$ cat src/rtl/shc_pkg.sv
// Shared types and prefix-cell helpers for the speculative Han-Carlson adder.
package shc_pkg;

  typedef enum logic [1:0] {S_IDLE, S_EVAL, S_CORR, S_HOLD} state_t;

  typedef struct packed {
    logic g;
    logic p;
  } gp_t;

  function automatic int spec_window(input int levels);
    return 1 << levels;
  endfunction

  // Combine a more-significant group (hi) with the adjacent less-significant group (lo).
  function automatic gp_t black_cell(input gp_t hi, input gp_t lo);
    gp_t r;
    r.g = hi.g | (hi.p & lo.g);
    r.p = hi.p & lo.p;
    return r;
  endfunction

  function automatic logic grey_cell(input gp_t hi, input gp_t lo);
    return hi.g | (hi.p & lo.g);
  endfunction

endpackage

$ cat src/rtl/shc_spec_prefix.sv
// Combinational carry network: exact Han-Carlson prefix for c, windowed sparse prefix for sc,
// and the speculation error flag. Position 0 of both trees carries cin; position i+1 is bit i.
module shc_spec_prefix
  import shc_pkg::*;
#(
  parameter int WIDTH       = 16,
  parameter int SPEC_LEVELS = 3
) (
  input  logic [WIDTH-1:0] p,
  input  logic [WIDTH-1:0] g,
  input  logic             cin,
  output logic [WIDTH:0]   sc,
  output logic [WIDTH:0]   c,
  output logic             err
);

  localparam int W  = spec_window(SPEC_LEVELS);
  localparam int FL = $clog2(WIDTH + 1);

  gp_t [WIDTH:0]                pos;
  gp_t [FL:0][WIDTH:0]          ft;
  gp_t [SPEC_LEVELS:0][WIDTH:0] wt;

  always_comb begin
    pos[0].g = cin;
    pos[0].p = 1'b0;
    for (int i = 0; i < WIDTH; i++) begin
      pos[i+1].g = g[i];
      pos[i+1].p = p[i];
    end
  end

  // Odd columns pair up, run a Kogge-Stone tree among themselves, then even columns
  // take one grey cell from their odd neighbour below.
  always_comb begin
    ft = '0;
    for (int j = 0; j <= WIDTH; j++) begin
      if (j % 2 == 1) ft[0][j] = black_cell(pos[j], pos[j-1]);
      else            ft[0][j] = pos[j];
    end
    for (int m = 1; m <= FL; m++) begin
      for (int j = 0; j <= WIDTH; j++) begin
        if ((j % 2 == 1) && (j >= (1 << m))) ft[m][j] = black_cell(ft[m-1][j], ft[m-1][j-(1<<m)]);
        else                                 ft[m][j] = ft[m-1][j];
      end
    end
    c[0] = cin;
    for (int j = 1; j <= WIDTH; j++) begin
      if (j % 2 == 1) c[j] = ft[FL][j].g;
      else            c[j] = grey_cell(pos[j], ft[FL][j-1]);
    end
  end

  // Each doubling level widens the group ending at column j; after SPEC_LEVELS levels it
  // spans exactly W columns and never reaches below bit j-W.
  always_comb begin
    wt = '0;
    wt[0] = pos;
    for (int k = 0; k < SPEC_LEVELS; k++) begin
      for (int j = 0; j <= WIDTH; j++) begin
        if (j - (1 << k) >= 1) wt[k+1][j] = black_cell(wt[k][j], wt[k][j-(1<<k)]);
        else                   wt[k+1][j] = wt[k][j];
      end
    end
  end

  always_comb begin
    sc  = '0;
    err = 1'b0;
    for (int i = 0; i <= WIDTH; i++) begin
      if (i <= W) begin
        sc[i] = c[i];
      end else begin
        sc[i] = wt[SPEC_LEVELS][i].g;
        err   = err | (wt[SPEC_LEVELS][i].p & c[i-W]);
      end
    end
  end

endmodule

$ cat src/rtl/shc_varlat_adder.sv
// Variable-latency speculative adder with a registered valid/ready handshake.
// Define SHC_ERR_STATS_EN to add the saturating err_count correction counter.
module shc_varlat_adder
  import shc_pkg::*;
#(
  parameter int WIDTH       = 16,
  parameter int SPEC_LEVELS = 3
) (
  input  logic             clk,
  input  logic             rst_n,
  input  logic             in_valid,
  output logic             in_ready,
  input  logic [WIDTH-1:0] a,
  input  logic [WIDTH-1:0] b,
  input  logic             cin,
  output logic             out_valid,
  input  logic             out_ready,
  output logic [WIDTH-1:0] sum,
  output logic             cout,
  output logic             corrected
`ifdef SHC_ERR_STATS_EN
  ,
  output logic [15:0]      err_count
`endif
);

  state_t           state_q, state_d;
  logic [WIDTH-1:0] a_q, a_d, b_q, b_d;
  logic             cin_q, cin_d;
  logic [WIDTH-1:0] sum_q, sum_d;
  logic             cout_q, cout_d;
  logic             corrected_q, corrected_d;

  logic [WIDTH-1:0] p, g;
  logic [WIDTH:0]   sc, c;
  logic             err;

  assign p = a_q ^ b_q;
  assign g = a_q & b_q;

  shc_spec_prefix #(.WIDTH(WIDTH), .SPEC_LEVELS(SPEC_LEVELS)) u_prefix (
    .p  (p),
    .g  (g),
    .cin(cin_q),
    .sc (sc),
    .c  (c),
    .err(err)
  );

  // NOTE: every combinational output gets a default before the case so no path infers a latch.
  always_comb begin
    state_d     = state_q;
    a_d         = a_q;
    b_d         = b_q;
    cin_d       = cin_q;
    sum_d       = sum_q;
    cout_d      = cout_q;
    corrected_d = corrected_q;
    in_ready    = 1'b0;
    out_valid   = 1'b0;
    case (state_q)
      S_IDLE: begin
        in_ready = 1'b1;
        if (in_valid) begin
          a_d     = a;
          b_d     = b;
          cin_d   = cin;
          state_d = S_EVAL;
        end
      end
      S_EVAL: begin
        if (err) begin
          state_d = S_CORR;
        end else begin
          sum_d       = p ^ sc[WIDTH-1:0];
          cout_d      = sc[WIDTH];
          corrected_d = 1'b0;
          state_d     = S_HOLD;
        end
      end
      S_CORR: begin
        sum_d       = p ^ c[WIDTH-1:0];
        cout_d      = c[WIDTH];
        corrected_d = 1'b1;
        state_d     = S_HOLD;
      end
      S_HOLD: begin
        out_valid = 1'b1;
        in_ready  = out_ready;
        if (out_ready) begin
          if (in_valid) begin
            a_d     = a;
            b_d     = b;
            cin_d   = cin;
            state_d = S_EVAL;
          end else begin
            state_d = S_IDLE;
          end
        end
      end
      default: state_d = S_IDLE;
    endcase
  end

  // NOTE: sequential state uses non-blocking assignments so all flops update from pre-edge values.
  always_ff @(posedge clk) begin
    if (!rst_n) begin
      state_q     <= S_IDLE;
      sum_q       <= '0;
      cout_q      <= 1'b0;
      corrected_q <= 1'b0;
    end else begin
      state_q     <= state_d;
      sum_q       <= sum_d;
      cout_q      <= cout_d;
      corrected_q <= corrected_d;
    end
  end

  // NOTE: operand registers carry no reset; they are only read after IDLE has loaded them.
  always_ff @(posedge clk) begin
    a_q   <= a_d;
    b_q   <= b_d;
    cin_q <= cin_d;
  end

  assign sum       = sum_q;
  assign cout      = cout_q;
  assign corrected = corrected_q;

`ifdef SHC_ERR_STATS_EN
  logic [15:0] err_count_q, err_count_d;

  always_comb begin
    err_count_d = err_count_q;
    if (state_q == S_EVAL && err && err_count_q != 16'hFFFF) err_count_d = err_count_q + 16'd1;
  end

  always_ff @(posedge clk) begin
    if (!rst_n) err_count_q <= '0;
    else        err_count_q <= err_count_d;
  end

  assign err_count = err_count_q;
`endif

endmodule

$ cat config.mk
export PLATFORM = ihp-sg13g2
export DESIGN_NAME = shc_varlat_adder
export DESIGN_NICKNAME = d
export VERILOG_FILES = /design/src/rtl/shc_pkg.sv /design/src/rtl/shc_spec_prefix.sv /design/src/rtl/shc_varlat_adder.sv
export SDC_FILE = /design/constraint.sdc
export NUM_CORES = 1
export LEC_CHECK = 0
export BUFFER_PORTS_ARGS = -buffer_cell sg13g2_buf_4
export CAP_MARGIN = 20
export CORE_UTILIZATION = 56
export CTS_BUF_LIST = sg13g2_buf_8
export DETAILED_ROUTE_END_ITERATION = 16
export PLACE_DENSITY = 0.8
export SETUP_SLACK_MARGIN = 0.05
export SYNTH_ARGS = -nofsm -noshare
export SYNTH_HDL_FRONTEND = slang
export SYNTH_SLANG_ARGS = --single-unit
$ cat constraint.sdc
create_clock -name clk -period 2.3 [get_ports clk]
set_clock_uncertainty 0.1 [all_clocks]
set_input_delay 0 -clock clk [delete_from_list [all_inputs] [get_ports clk]]
set_output_delay 0 -clock clk [all_outputs]
set_load 0.03 [all_outputs]
[After elaboration in Yosys (flattened, before gate mapping)]
Cells that the tools add are included.
Storage, ports and cells
  flip-flop bits (word level): 53
  bits in writable memories: 0
  memory bits (read-only): 0
  output and inout port bits: 20
  input port bits: 37
  bits in latches: 0
  word-level logic and storage cells: 190
  memories: 0
Operators by class
  magnitude comparators: 0
  bitwise gates (word level): 149
  div/mod/pow operators: 0
  equality and inequality tests: 6
  multipliers: 0
  muxes and demuxes: 22
  add/subtract/negate cells: 0
  shift operators: 0
  reductions and logical operators: 6
Operators by type and width (count)
  one-hot mux 16 bit (2 select lines): 3
  bitwise AND 1 bit: 88
  two-way mux 16 bit: 5
  bitwise OR 1 bit: 57
  bitwise XOR 16 bit: 3
  bitwise AND 16 bit: 1
  one-hot mux 1 bit (2 select lines): 4
  one-hot mux 2 bit (4 select lines): 1
  two-way mux 1 bit: 7
  != test 2 bit (second input constant): 3
  AND reduction 2 bit: 3
  equality test 2 bit (second input constant): 2
  two-way mux 2 bit: 2
  nonzero test 2 bit: 2
  equality test 2 x 1 -> 1 bit (second input constant): 1
  logical NOT 2 bit: 1

[Depth between registers and ports, before layout]
Gate-level depths: netlist (run 1).
  depth after elaboration: 15
  depth in mapped cells: 13
  gate-level depth less buffers: 9

[Modules after synthesis]
A second synthesis (run 1) with hierarchy kept.
Unflattened totals
  cells, all modules: 331
  area total of the unflattened synthesis: 5927.5 um^2
Modules (own cells, without submodules)
  shc_varlat_adder: instances 1, area an instance 4775.5 um^2, cells an instance 216, seq. area each 2596.4 um^2
  shc_spec_prefix: instances 1, area an instance 1152.0 um^2, cells an instance 115, seq. area each 0.0 um^2

[Least setup slack after synthesis (run 1)]
Ideal clock, no wire load.
  path type: reg2reg
  start: register b_q[1]
  end: register sum_q[7], in the netlist sum[7]
  library setup time: 0.117 ns
  buffers on the path: 3
  clock period less this slack: 1.815 ns
  data required time: 2.083 ns
  cell stages (with the launch flop): 13
  path slack: 0.485 ns
  arrival time: 1.598 ns
  cell sequence: dfrbpq_1 buf_8 a21o_1 a21o_1 buf_4 o21ai_1 and2_1 o21ai_1 a221oi_1 a21o_1 buf_8 mux2_1 and2_1
On the way
  longest elaborated chain between the ends: 14
  elaborated cells between the ends (all ways): 44
  classes of those cells: eq/ne (1); mux (2); bitwise (40); reduce/logical (1)
Ends and longest elaborated chain
  from (decl): RTL line shc_varlat_adder.sv:28  | logic [WIDTH-1:0] a_q, a_d, b_q, b_d;
  from (signal assigned): RTL line shc_varlat_adder.sv:123  | b_q <= b_d;
  bitwise XOR 16 bit or bitwise AND 16 bit (tied branches): RTL line shc_varlat_adder.sv:38, shc_varlat_adder.sv:39
  bitwise AND 1 bit, on equally long branches: RTL line shc_pkg.sv:19, shc_pkg.sv:18
  bitwise AND 1 bit (tied with other cells) (2 in series): RTL line shc_pkg.sv:19  | r.p = hi.p & lo.p;
  bitwise AND 1 bit (tied with other cells): RTL line shc_spec_prefix.sv:75  | err = err | (wt[SPEC_LEVELS][i].p & c[i-W]);
  bitwise OR 1 bit, on equally long branches: RTL line shc_spec_prefix.sv:75, shc_pkg.sv:18, shc_pkg.sv:24
  bitwise OR 1 bit (tied with other cells): RTL line shc_spec_prefix.sv:75
  bitwise OR 1 bit, on equally long branches: RTL line shc_spec_prefix.sv:75, shc_pkg.sv:24
  bitwise OR 1 bit or bitwise AND 1 bit (tied branches): RTL line shc_spec_prefix.sv:75
  bitwise OR 1 bit (3 in series): RTL line shc_spec_prefix.sv:75
  != test 2 bit (no source line)
  AND reduction 2 bit (no source line)
  to (signal assigned): RTL line shc_varlat_adder.sv:114  | sum_q <= sum_d;
  to (decl): RTL line shc_varlat_adder.sv:30  | logic [WIDTH-1:0] sum_q, sum_d;
Several ways; a longest one is shown, not always the timed one. The select of a mux whose other input is x is not followed.
A chain may end at the register's enable or synchronous reset.

[Final worst setup path (run 1)]
  start: register a_q[1]
  end: register sum_q[9], in the netlist sum[9]
On the way
  longest elaborated chain between the ends: 14
  elaborated cells between the ends (all ways): 47
  classes of those cells: eq/ne (1); mux (2); bitwise (43); reduce/logical (1)
Ends and longest elaborated chain
  from (decl): RTL line shc_varlat_adder.sv:28
  from (signal assigned): RTL line shc_varlat_adder.sv:122  | a_q <= a_d;
  bitwise XOR 16 bit or bitwise AND 16 bit (tied branches): RTL line shc_varlat_adder.sv:38, shc_varlat_adder.sv:39
  bitwise AND 1 bit, on equally long branches: RTL line shc_pkg.sv:19, shc_pkg.sv:18
  bitwise AND 1 bit (tied with other cells) (2 in series): RTL line shc_pkg.sv:19
  bitwise AND 1 bit (tied with other cells): RTL line shc_pkg.sv:18, shc_spec_prefix.sv:75
  bitwise OR 1 bit, on equally long branches: RTL line shc_spec_prefix.sv:75, shc_pkg.sv:18, shc_pkg.sv:24
  bitwise OR 1 bit (tied with other cells): RTL line shc_spec_prefix.sv:75
  bitwise OR 1 bit, on equally long branches: RTL line shc_spec_prefix.sv:75, shc_pkg.sv:24
  bitwise OR 1 bit or bitwise AND 1 bit (tied branches): RTL line shc_spec_prefix.sv:75
  bitwise OR 1 bit (3 in series): RTL line shc_spec_prefix.sv:75
  != test 2 bit (no source line)
  AND reduction 2 bit (no source line)
Several ways; a longest one is shown, not always the timed one. The select of a mux whose other input is x is not followed.

==> results.toml, run 1 <==
[synthesis]
yosys_register_bits = 53
yosysSeqAreaShare_pct = 41.26
postSynthAreaPerCell_um2 = 16.01
netlist_instances = 393
mappedNetlistArea_mm2 = 0.006292
synth_cell_type_count = 29
synthFlopType = "sg13g2_dfrbpq_1"
yosysWarnings = 1

[drt]
final_antenna_net_count = 0
routed_via_density = 5.718
route.detailed.wl_per_inst_um = 21.99
finalWirelength_mm = 11.92
route.vias.total = 3099
drtPass1Iterations = 4
detail_route.drc_violations = 0
drt-initial-drc-count = 164

[job]
cap_viol_max_count = 0

[timing]
layout_min_cycle_time_ns = 2.147
drv_slew = 0
worst-slew-pin-transition_ns = 0.3082
setup_tns_ns = 0
unrepaired_setup_endpoints_after_global_routing = "yes"
setup_viol = 0
final_critical_path_setup_slack_ns = 0.1530
final-hold-violation-count = 0
slew-limit-headroom_pct = 87.71
drv_fanout = 0
max_clock_freq_mhz = 465.8
fin_worst_hold_slack_ns = 0.05866
layout_worst_path_cycle_share_pct = 93.35

[finish]
final_layout_size_suffix_gt1_share_pct = 13.10
layout-area-overhead-vs-synth_pct = 28.78
most_frequent_standard_cell_in_the_layout_excluding_fill_and_tap_cells = "sg13g2_buf_4"
filler_instances = 475
antenna_cells_inserted = 0
layout.cells.most_common_list = "sg13g2_buf_4, sg13g2_dfrbpq_1, sg13g2_tiehi, sg13g2_nor2_1, sg13g2_mux2_1"
layout.core_utilization_pct = 75.19
finish.net_count = 578

[clock_network]
numCtsBuffers = 9
ctsHtreeMaxLevel = 3
ctsLongestPathBuffers = 2
clk_pin_slew_worst_paths_ns = 0.03
clock_root_buffer = "sg13g2_buf_8"
clock_sink_count = 53
insertion_delay_ns = 0.18
tritoncts = "done"

[critical_path]
worstPathRequired_ns = 2.26
setup_slack_of_the_worst_register_to_register_path_ns = 0.15
cp-start-kind = "flip-flop"
timing_worst_setup_path_type = "flip-flop to flip-flop"
critPathMaxFanout = 7
timing.critical_path.to_type = "flip-flop"
arrival_ns = 2.11

[placement]
routabilityCongestion = 0.4925
dp_hpwl_mm = 9.242
dp_slack_ns = 0.1202
io_buffer_count = 56

[floorplanning]
fp.dieH_um = 141
die_width_um = 141
std_cell_rows = 27
io-pin-count = 57
die_area_mm2 = 0.01988
taps = 0
coreArea_mm2 = 0.01078
initial_utilization_pct = 58.38

[global_routing]
vias_in_the_first_global_route = 3094
initial_antenna_violation_count = 0
largest_net_degree_at_the_start_of_global_routing = 9
first_pass_grt_wire_length_mm = 19.33
overall_global_routing_resource_usage_pct = 8.519
gr-total-overflow = 0

[pwr]
power_density_mw_per_mm2 = 493.1
vdd_ir_drop_max_uv = 6984
power.leakage_nw = 228.2
p_total_w = 0.003996

[hold_path]
hold_path.class = "primary input to flip-flop"

[outcome]
outcome = "finished, final reports clean"
-- cells by family (layout without fill, tap and decap cells) --
logic type      after synthesis  count (layout)  synth area share, %
other cells                   1              53               0.1153
buf+inv                      42             139                6.978
simple gates                135             135                18.34
xor+xnor                     35              35                8.074
mux                          36              36                10.38
flops                        53              53                41.26
compound gates               91              91                14.85
-- worst paths after layout --
path         cells past startpoint       from          to
max                             11     a_q[1]      sum[9]
min                              4  out_ready  state_q[0]
max reg2reg                     11     a_q[1]      sum[9]
min reg2reg                      2     sum[0]      sum[0]
-- cells in the mapped netlist (4+ instances only) --
cell type        count  share of area [%]
sg13g2_nand3_1      12                1.7
sg13g2_inv_1        10               0.87
sg13g2_buf_2         5               0.72
sg13g2_and2_1       11                1.6
sg13g2_buf_1        16                1.8
sg13g2_a21o_1       15                3.0
sg13g2_nand2b_1      7                1.0
sg13g2_mux2_1       36                 10
sg13g2_nor4_1        5               0.87
sg13g2_a221oi_1      9                2.1
sg13g2_nor2_1       45                5.2
sg13g2_nand2_1      25                2.9
sg13g2_xnor2_1      29                6.7
sg13g2_buf_8         7                2.6
sg13g2_xor2_1        6                1.4
sg13g2_dfrbpq_1     53                 41
sg13g2_nor3_1       12                1.7
sg13g2_nor2b_1       4               0.58
sg13g2_buf_4         4               0.92
sg13g2_or2_1         4               0.58
sg13g2_a21oi_1      35                5.0
sg13g2_o21ai_1      29                4.2
sg13g2_and3_1        6                1.2
-- critical path, cell delays in order (launching register included) --
cell	delay [ns]
sg13g2_dfrbpq_1	0.24
sg13g2_xnor2_1	0.19
sg13g2_nor4_2	0.09
sg13g2_buf_1	0.10
sg13g2_nor3_1	0.13
sg13g2_o21ai_1	0.13
sg13g2_a21o_1	0.15
sg13g2_a221oi_1	0.22
sg13g2_a21o_1	0.24
sg13g2_buf_1	0.17
sg13g2_mux2_1	0.19
sg13g2_and2_1	0.08
-- report_power, final --
group / internal, W / switching, W / total [W]
Combinational: 0.000772 / 0.000900 / 0.00167
Clock: 0.000292 / 0.000224 / 0.000516
Sequential: 0.00162 / 0.000192 / 0.00181
-- layer usage --
metal / routed length, um / vias up / share of wire (%) / track usage (%)
Metal1: - / 1641 / - / -
Metal2: 6211 / 1360 / 52 / 21.96
Metal3: 5194 / 98 / 44 / 13.00
Metal4: 510 / 0 / 4.3 / 0.1873
Metal5: 0 / - / 0 / 0
-- cell type report --
type	instances	area, um2	area share [%]
flip-flops and latches	53	2596	32.04
clock buffers	9	212.3	2.620
tie cells	53	384.7	4.747
clock inverters	3	16.33	0.2015
inverters	10	54.43	0.6717
multi-input cells	297	3255	40.17
repair buffers	117	1584	19.55
-- registers in the layout, summed over array words and instances (netlist names) --
register   count
a_q           16
b_q           16
sum           16
state_q        2
cin_q          1
corrected      1
cout           1
-- stage by stage --
stage / instance area, um2 / instances
floorplan: 6670 / 445
global placement: 7261 / 490
detailed placement: 7261 / 490
CTS: 8061 / 537
global route: 8103 / 542
finish: 8103 / 542
-- what timing repair did --
| action | in CTS | in global routing |
|---|---|---|
| setup buffers | 0 | 5 |
| setup endpoints to repair | 0 | 13 |
| hold endpoints to repair | 38 | 0 |
| gates resized for setup | 0 | 1 |
| hold buffers | 35 | 0 |
(Power assumes the default switching activity.)
==> inputs of run 2 (changes only) <==
Settings changed: REMOVE_ABC_BUFFERS set to 1.
==> run 2 against run 1 <==
  * Die area did not move
  * Cell count fell by 0.37%
  * Highest routed layer is now Metal5
  * Routed wire length barely moved
==> results.toml, run 2 (synthesized netlist as in run 1, its figures left out) <==
[timing]
setup_viol = 0
layout_min_cycle_time_ns = 2.119
max_clock_freq_mhz = 471.8
slew-limit-headroom_pct = 87.08
layout_worst_path_cycle_share_pct = 92.15
drv_fanout = 0
final-hold-violation-count = 0
drv_slew = 0
worst-slew-pin-transition_ns = 0.3240
setup_tns_ns = 0
unrepaired_setup_endpoints_after_global_routing = "yes"

[drt]
routed_via_density = 5.663
route.detailed.wl_per_inst_um = 22.07
detail_route.drc_violations = 0
final_antenna_net_count = 0
drtPass1Iterations = 4
finalWirelength_mm = 11.92
drt-initial-drc-count = 218
route.vias.total = 3058

[placement]
io_buffer_count = 56
routabilityCongestion = 0.4731
place.detailed.instances = 490
dp_hpwl_mm = 9.048

[critical_path]
arrival_ns = 2.06
r2r-end = "cout"
cp-start-kind = "flip-flop"
timing.critical_path.to_type = "flip-flop"
timing_worst_setup_path_type = "flip-flop to flip-flop"
worst_reg_to_reg_path_cell_count = 11
setup_slack_of_the_worst_register_to_register_path_ns = 0.18
launching_point_of_the_worst_reg2reg_path = "b_q[2]"
worstPathRequired_ns = 2.24
critPathMaxFanout = 7

[clock_network]
ctsHtreeMaxLevel = 3
clk_pin_slew_worst_paths_ns = 0.03
ctsLongestPathBuffers = 2
clock_sink_count = 53
clock_root_buffer = "sg13g2_buf_8"
tritoncts = "done"
insertion_delay_ns = 0.17
numCtsBuffers = 9

[global_routing]
overall_global_routing_resource_usage_pct = 8.499
largest_net_degree_at_the_start_of_global_routing = 9
most_heavily_used_metal_layer_in_global_routing = "Metal2"
groute.layer.metal4.usage_pct = 0
vias_in_the_first_global_route = 3150
globalRoutemetal2Util_pct = 22.55
gr_util_metal3_pct = 12.62
initial_antenna_violation_count = 0
first_pass_grt_wire_length_mm = 19.51
gr-total-overflow = 0

[floorplanning]
io-pin-count = 57
initial_utilization_pct = 58.38
coreArea_mm2 = 0.01078
die_area_mm2 = 0.01988
fp.dieH_um = 141
std_cell_rows = 27
taps = 0
die_width_um = 141

[hold_path]
hold_end = "state_q[0]"
hold_depth = 4
holdCritStartpoint = "out_ready"
hold_path.class = "primary input to flip-flop"

[pwr]
vdd_ir_drop_max_uv = 6398
cellInternalPower_w = 0.002679
proportion_of_total_power_due_to_net_switching_pct = 32.79
power_density_mw_per_mm2 = 492.7
power_switching_w = 0.001307
power.leakage_nw = 229.5
comb_power_share_pct = 41.7
p_total_w = 0.003986
seqPwrFrac_pct = 45.5
pwr-share-clk_pct = 12.8

[finish]
finish.net_count = 576
layout.core_utilization_pct = 75.07
layout-area-overhead-vs-synth_pct = 28.58
final-instance-count-excl-fill = 540
final_layout_size_suffix_gt1_share_pct = 13.33
antenna_cells_inserted = 0
most_frequent_standard_cell_in_the_layout_excluding_fill_and_tap_cells = "sg13g2_buf_4"
layout.cells.most_common_list = "sg13g2_buf_4, sg13g2_dfrbpq_1, sg13g2_tiehi, sg13g2_nor2_1, sg13g2_mux2_1"

[outcome]
outcome = "finished, final reports clean"

[job]
cap_viol_max_count = 0
-- run 2: power by group through the flow --
stage / Combinational (W) / Sequential (W) / Clock (W)
finish: 0.00166 / 0.00181 / 0.000509
global route: 0.00183 / 0.00185 / 0.000557
detailed placement: 0.00159 / 0.00182 / 0
CTS: 0.00163 / 0.00182 / 0.000520
floorplan: 0.00103 / 0.00189 / 0
global placement: 0.00155 / 0.00181 / 0
-- run 2: worst max-delay path by stage --
stage / startpoint / to / depth (start not counted)
floorplan: b_q[2] / sum[7] / 9
global placement: b_q[7] / sum[3] / 10
detailed placement: b_q[2] / cout / 11
CTS: b_q[2] / cout / 11
global route: b_q[7] / sum[2] / 10
finish: b_q[2] / cout / 11
-- run 2: routing by layer --
| layer | wire length [um] | vias up |
|---|---|---|
| Metal4 | 335 | 2 |
| Metal3 | 5094 | 59 |
| Metal2 | 6473 | 1366 |
| Metal1 | - | 1631 |
| Metal5 | 13 | - |
-- run 2: cell type report --
cell class / count / area (um2)
multi-input combinational: 297 / 3260
fill: 476 / 2687
sequential: 53 / 2596
timing repair buffer: 115 / 1566
tie: 53 / 384.7
clock buffer: 9 / 212.3
inverter: 10 / 54.43
clock inverter: 3 / 16.33
-- run 2: worst max-delay path, stage by stage, from the launching register on --
cell and delay (ns):
sg13g2_dfrbpq_1 0.24, sg13g2_a21o_1 0.15, sg13g2_a21o_1 0.17, sg13g2_o21ai_1 0.24
sg13g2_and2_1 0.14, sg13g2_o21ai_1 0.05, sg13g2_a221oi_1 0.25, sg13g2_a21o_1 0.20
sg13g2_buf_1 0.16, sg13g2_buf_1 0.14, sg13g2_nor2_1 0.05, sg13g2_nor3_1 0.10
-- run 2: what timing repair did --
| item | in CTS | in global routing |
|---|---|---|
| setup buffers | 0 | 3 |
| resized for setup | 0 | 2 |
| endpoints found under the hold margin | 38 | 0 |
| hold buffers | 35 | 0 |
| endpoints found under the setup margin | 0 | 12 |
-- run 2: through the flow --
stage / instance area, um2 / setup slack, ns / hold WS, ns
2_1_floorplan: 6285 / 0.4008 / -0.01346
3_3_place_gp: 7256 / 0.3022 / 0.09383
3_5_place_dp: 7256 / 0.1879 / 0.09500
4_1_cts: 8056 / 0.1755 / 0.07617
5_1_grt: 8090 / 0.02889 / 0.09462
6_report: 8090 / 0.1807 / 0.08850
==> inputs of run 3 (changes only) <==
Settings changed: ABC_AREA set to 1, CAP_MARGIN 20 to 40.
==> run 3 against run 2 <==
  * Clock-buffer cell count stayed put
  * Routed wire length is 7.5% lower
  * Via count is 2.2% lower
  * Hold slack worse by 0.069 ns
  * Total power is 2.2% lower
  * Critical path depth is 2 higher
==> results.toml, run 3 <==
[job]
cap_viol_max_count = 0

[timing]
layout_min_cycle_time_ns = 1.851
setup_tns_ns = 0
worst-slew-pin-transition_ns = 0.2975
drv_fanout = 0
setup_viol = 0
slew-limit-headroom_pct = 88.14
unrepaired_setup_endpoints_after_global_routing = "no"
final-hold-violation-count = 0
drv_slew = 0
max_clock_freq_mhz = 540.4
layout_worst_path_cycle_share_pct = 80.46

[clock_network]
ctsHtreeMaxLevel = 3
cts_setup_buffers = 0
clock_sink_count = 53
clock_root_buffer = "sg13g2_buf_8"
tritoncts = "done"
numCtsBuffers = 9
ctsLongestPathBuffers = 2
clk_pin_slew_worst_paths_ns = 0.03
insertion_delay_ns = 0.17

[critical_path]
worstPathRequired_ns = 2.25
max_stage_delay_ns = 0.22
timing.critical_path.to_type = "flip-flop"
critPathSlowestCell = "sg13g2_dfrbpq_1"
crit_path_frequent_cell = "sg13g2_nand2_2"
arrival_ns = 1.80
critPathMaxFanout = 8
cp-start-kind = "flip-flop"
cp_cell_sequence = "xnor2_1, nor2_2, a21oi_1, nand2_2, nand2_2, nand3_1, nor2_1, nand2_2, nand2_2, buf_1, buf_1, nor2_1, nor2_1"
timing_worst_setup_path_type = "flip-flop to flip-flop"

[finish]
layout-area-overhead-vs-synth_pct = 33.06
finish.net_count = 626
layout.cells.most_common_list = "sg13g2_nand2_1, sg13g2_nor2_1, sg13g2_buf_4, sg13g2_dfrbpq_1, sg13g2_tiehi"
final_cell_area_mm2 = 0.007953
filler_instances = 454
most_frequent_standard_cell_in_the_layout_excluding_fill_and_tap_cells = "sg13g2_nand2_1"
final_layout_size_suffix_gt1_share_pct = 17.80
antenna_cells_inserted = 0

[global_routing]
overall_global_routing_resource_usage_pct = 8.315
first_pass_grt_wire_length_mm = 18.39
gr-total-overflow = 0
vias_in_the_first_global_route = 3122
largest_net_degree_at_the_start_of_global_routing = 9
initial_antenna_violation_count = 0

[floorplanning]
taps = 0
std_cell_rows = 26
die_width_um = 138.3
fp.dieH_um = 138.3
io-pin-count = 57
die_area_mm2 = 0.01913
initial_utilization_pct = 59.20
coreArea_mm2 = 0.01010

[synthesis]
yosysWarnings = 1
mappedNetlistArea_mm2 = 0.005977
synth.top_cells.by_area = "sg13g2_dfrbpq_1, sg13g2_nand2_1, sg13g2_nor2_1, sg13g2_a21oi_1, sg13g2_mux2_1"
synthFlopType = "sg13g2_dfrbpq_1"
yosysTopAreaCellShare_pct = 43.44
yosys-top-cells-count = "sg13g2_nand2_1, sg13g2_nor2_1, sg13g2_dfrbpq_1"
yosysSeqAreaShare_pct = 43.44
synth_largest_area_cell = "sg13g2_dfrbpq_1"
postSynthAreaPerCell_um2 = 13.87
netlist_instances = 431
yosys_register_bits = 53
most_frequently_used_cell_type_in_the_post_synthesis_netlist = "sg13g2_nand2_1"
synth_cell_type_count = 29

[drt]
routed_via_density = 5.071
detail_route.drc_violations = 0
final_antenna_net_count = 0
drtPass1Iterations = 4
route.vias.total = 2992
drt-initial-drc-count = 150
route.detailed.wl_per_inst_um = 18.69
finalWirelength_mm = 11.03

[pwr]
p_total_w = 0.003898
power.leakage_nw = 189.2
power_density_mw_per_mm2 = 490.2
vdd_ir_drop_max_uv = 5521

[placement]
routabilityCongestion = 0.4867
dp_hpwl_mm = 8.591
io_buffer_count = 56
dpl-instance-area_mm2 = 0.007152

[hold_path]
hold_path.class = "primary input to flip-flop"

[outcome]
outcome = "finished, final reports clean"
## run 3: layout make-up
cell class	instances	area, um2	share of cell area, %
Multi-Input combinational cell	318	2985	37.53
Clock inverter	3	16.33	0.2053
Clock buffer	9	212.3	2.669
Inverter	48	264.9	3.331
Timing Repair Buffer	106	1493	18.78
Tie cell	53	384.7	4.837
Sequential cell	53	2596	32.65
## run 3: kinds of logic after synthesis
group	count (synthesis)	synth area share (%)
and+or+nand+nor	225	31.00
buffers and inverters	59	6.497
AOI/OAI and AO/OA	55	8.500
DFF	53	43.44
muxes	20	6.072
xor gates and xnor gates	18	4.372
other	1	0.1214
## run 3: per-layer routing
layer   global-route usage (%)  vias to the layer above  wire, um
Metal3                   12.19                       41      4599
Metal5                       0                        -         0
Metal2                   22.38                     1291      6151
Metal4                       0                        0       277
Metal1                       -                     1660         -
## run 3: what timing repair did
item | CTS | global route
gates resized for setup | 0 | 0
setup endpoints to repair | 0 | 0
endpoints found under the hold margin | 39 | 0
hold buffers | 35 | 0
## run 3: metrics by stage
stage                     hold WS [ns]  setup WS, ns  util, %  instances
final                          0.01930        0.4494    78.77        590
after global routing           0.02221        0.2434    78.77        590
after CTS                     0.007384        0.4290    78.77        590
after detailed placement       0.07214        0.4394    70.85        543
after global placement         0.07048        0.4831    70.85        543
after floorplan               -0.01821        0.1405        -        472
## run 3: final timing paths
check,start,end,slack [ns],cells past startpoint
min,in_valid,state_q[0],0.02,4
min reg2reg,a_q[10],a_q[10],0.20,2
max,b_q[6],sum[6],0.45,13
max reg2reg,b_q[6],sum[6],0.45,13
## run 3: where the power goes
group / total [W] / switching (W) / internal, W
logic: 0.00164 / 0.000947 / 0.000695
clock network: 0.000505 / 0.000213 / 0.000292
registers: 0.00175 / 0.000130 / 0.00162
## run 3: worst max-delay path, delay by kind of cell, from the launching register on
kind,cells,cell delay (ns)
buf+inv,2,0.30
compound gates,1,0.14
flops,1,0.22
xor+xnor,1,0.21
simple gates,9,0.76
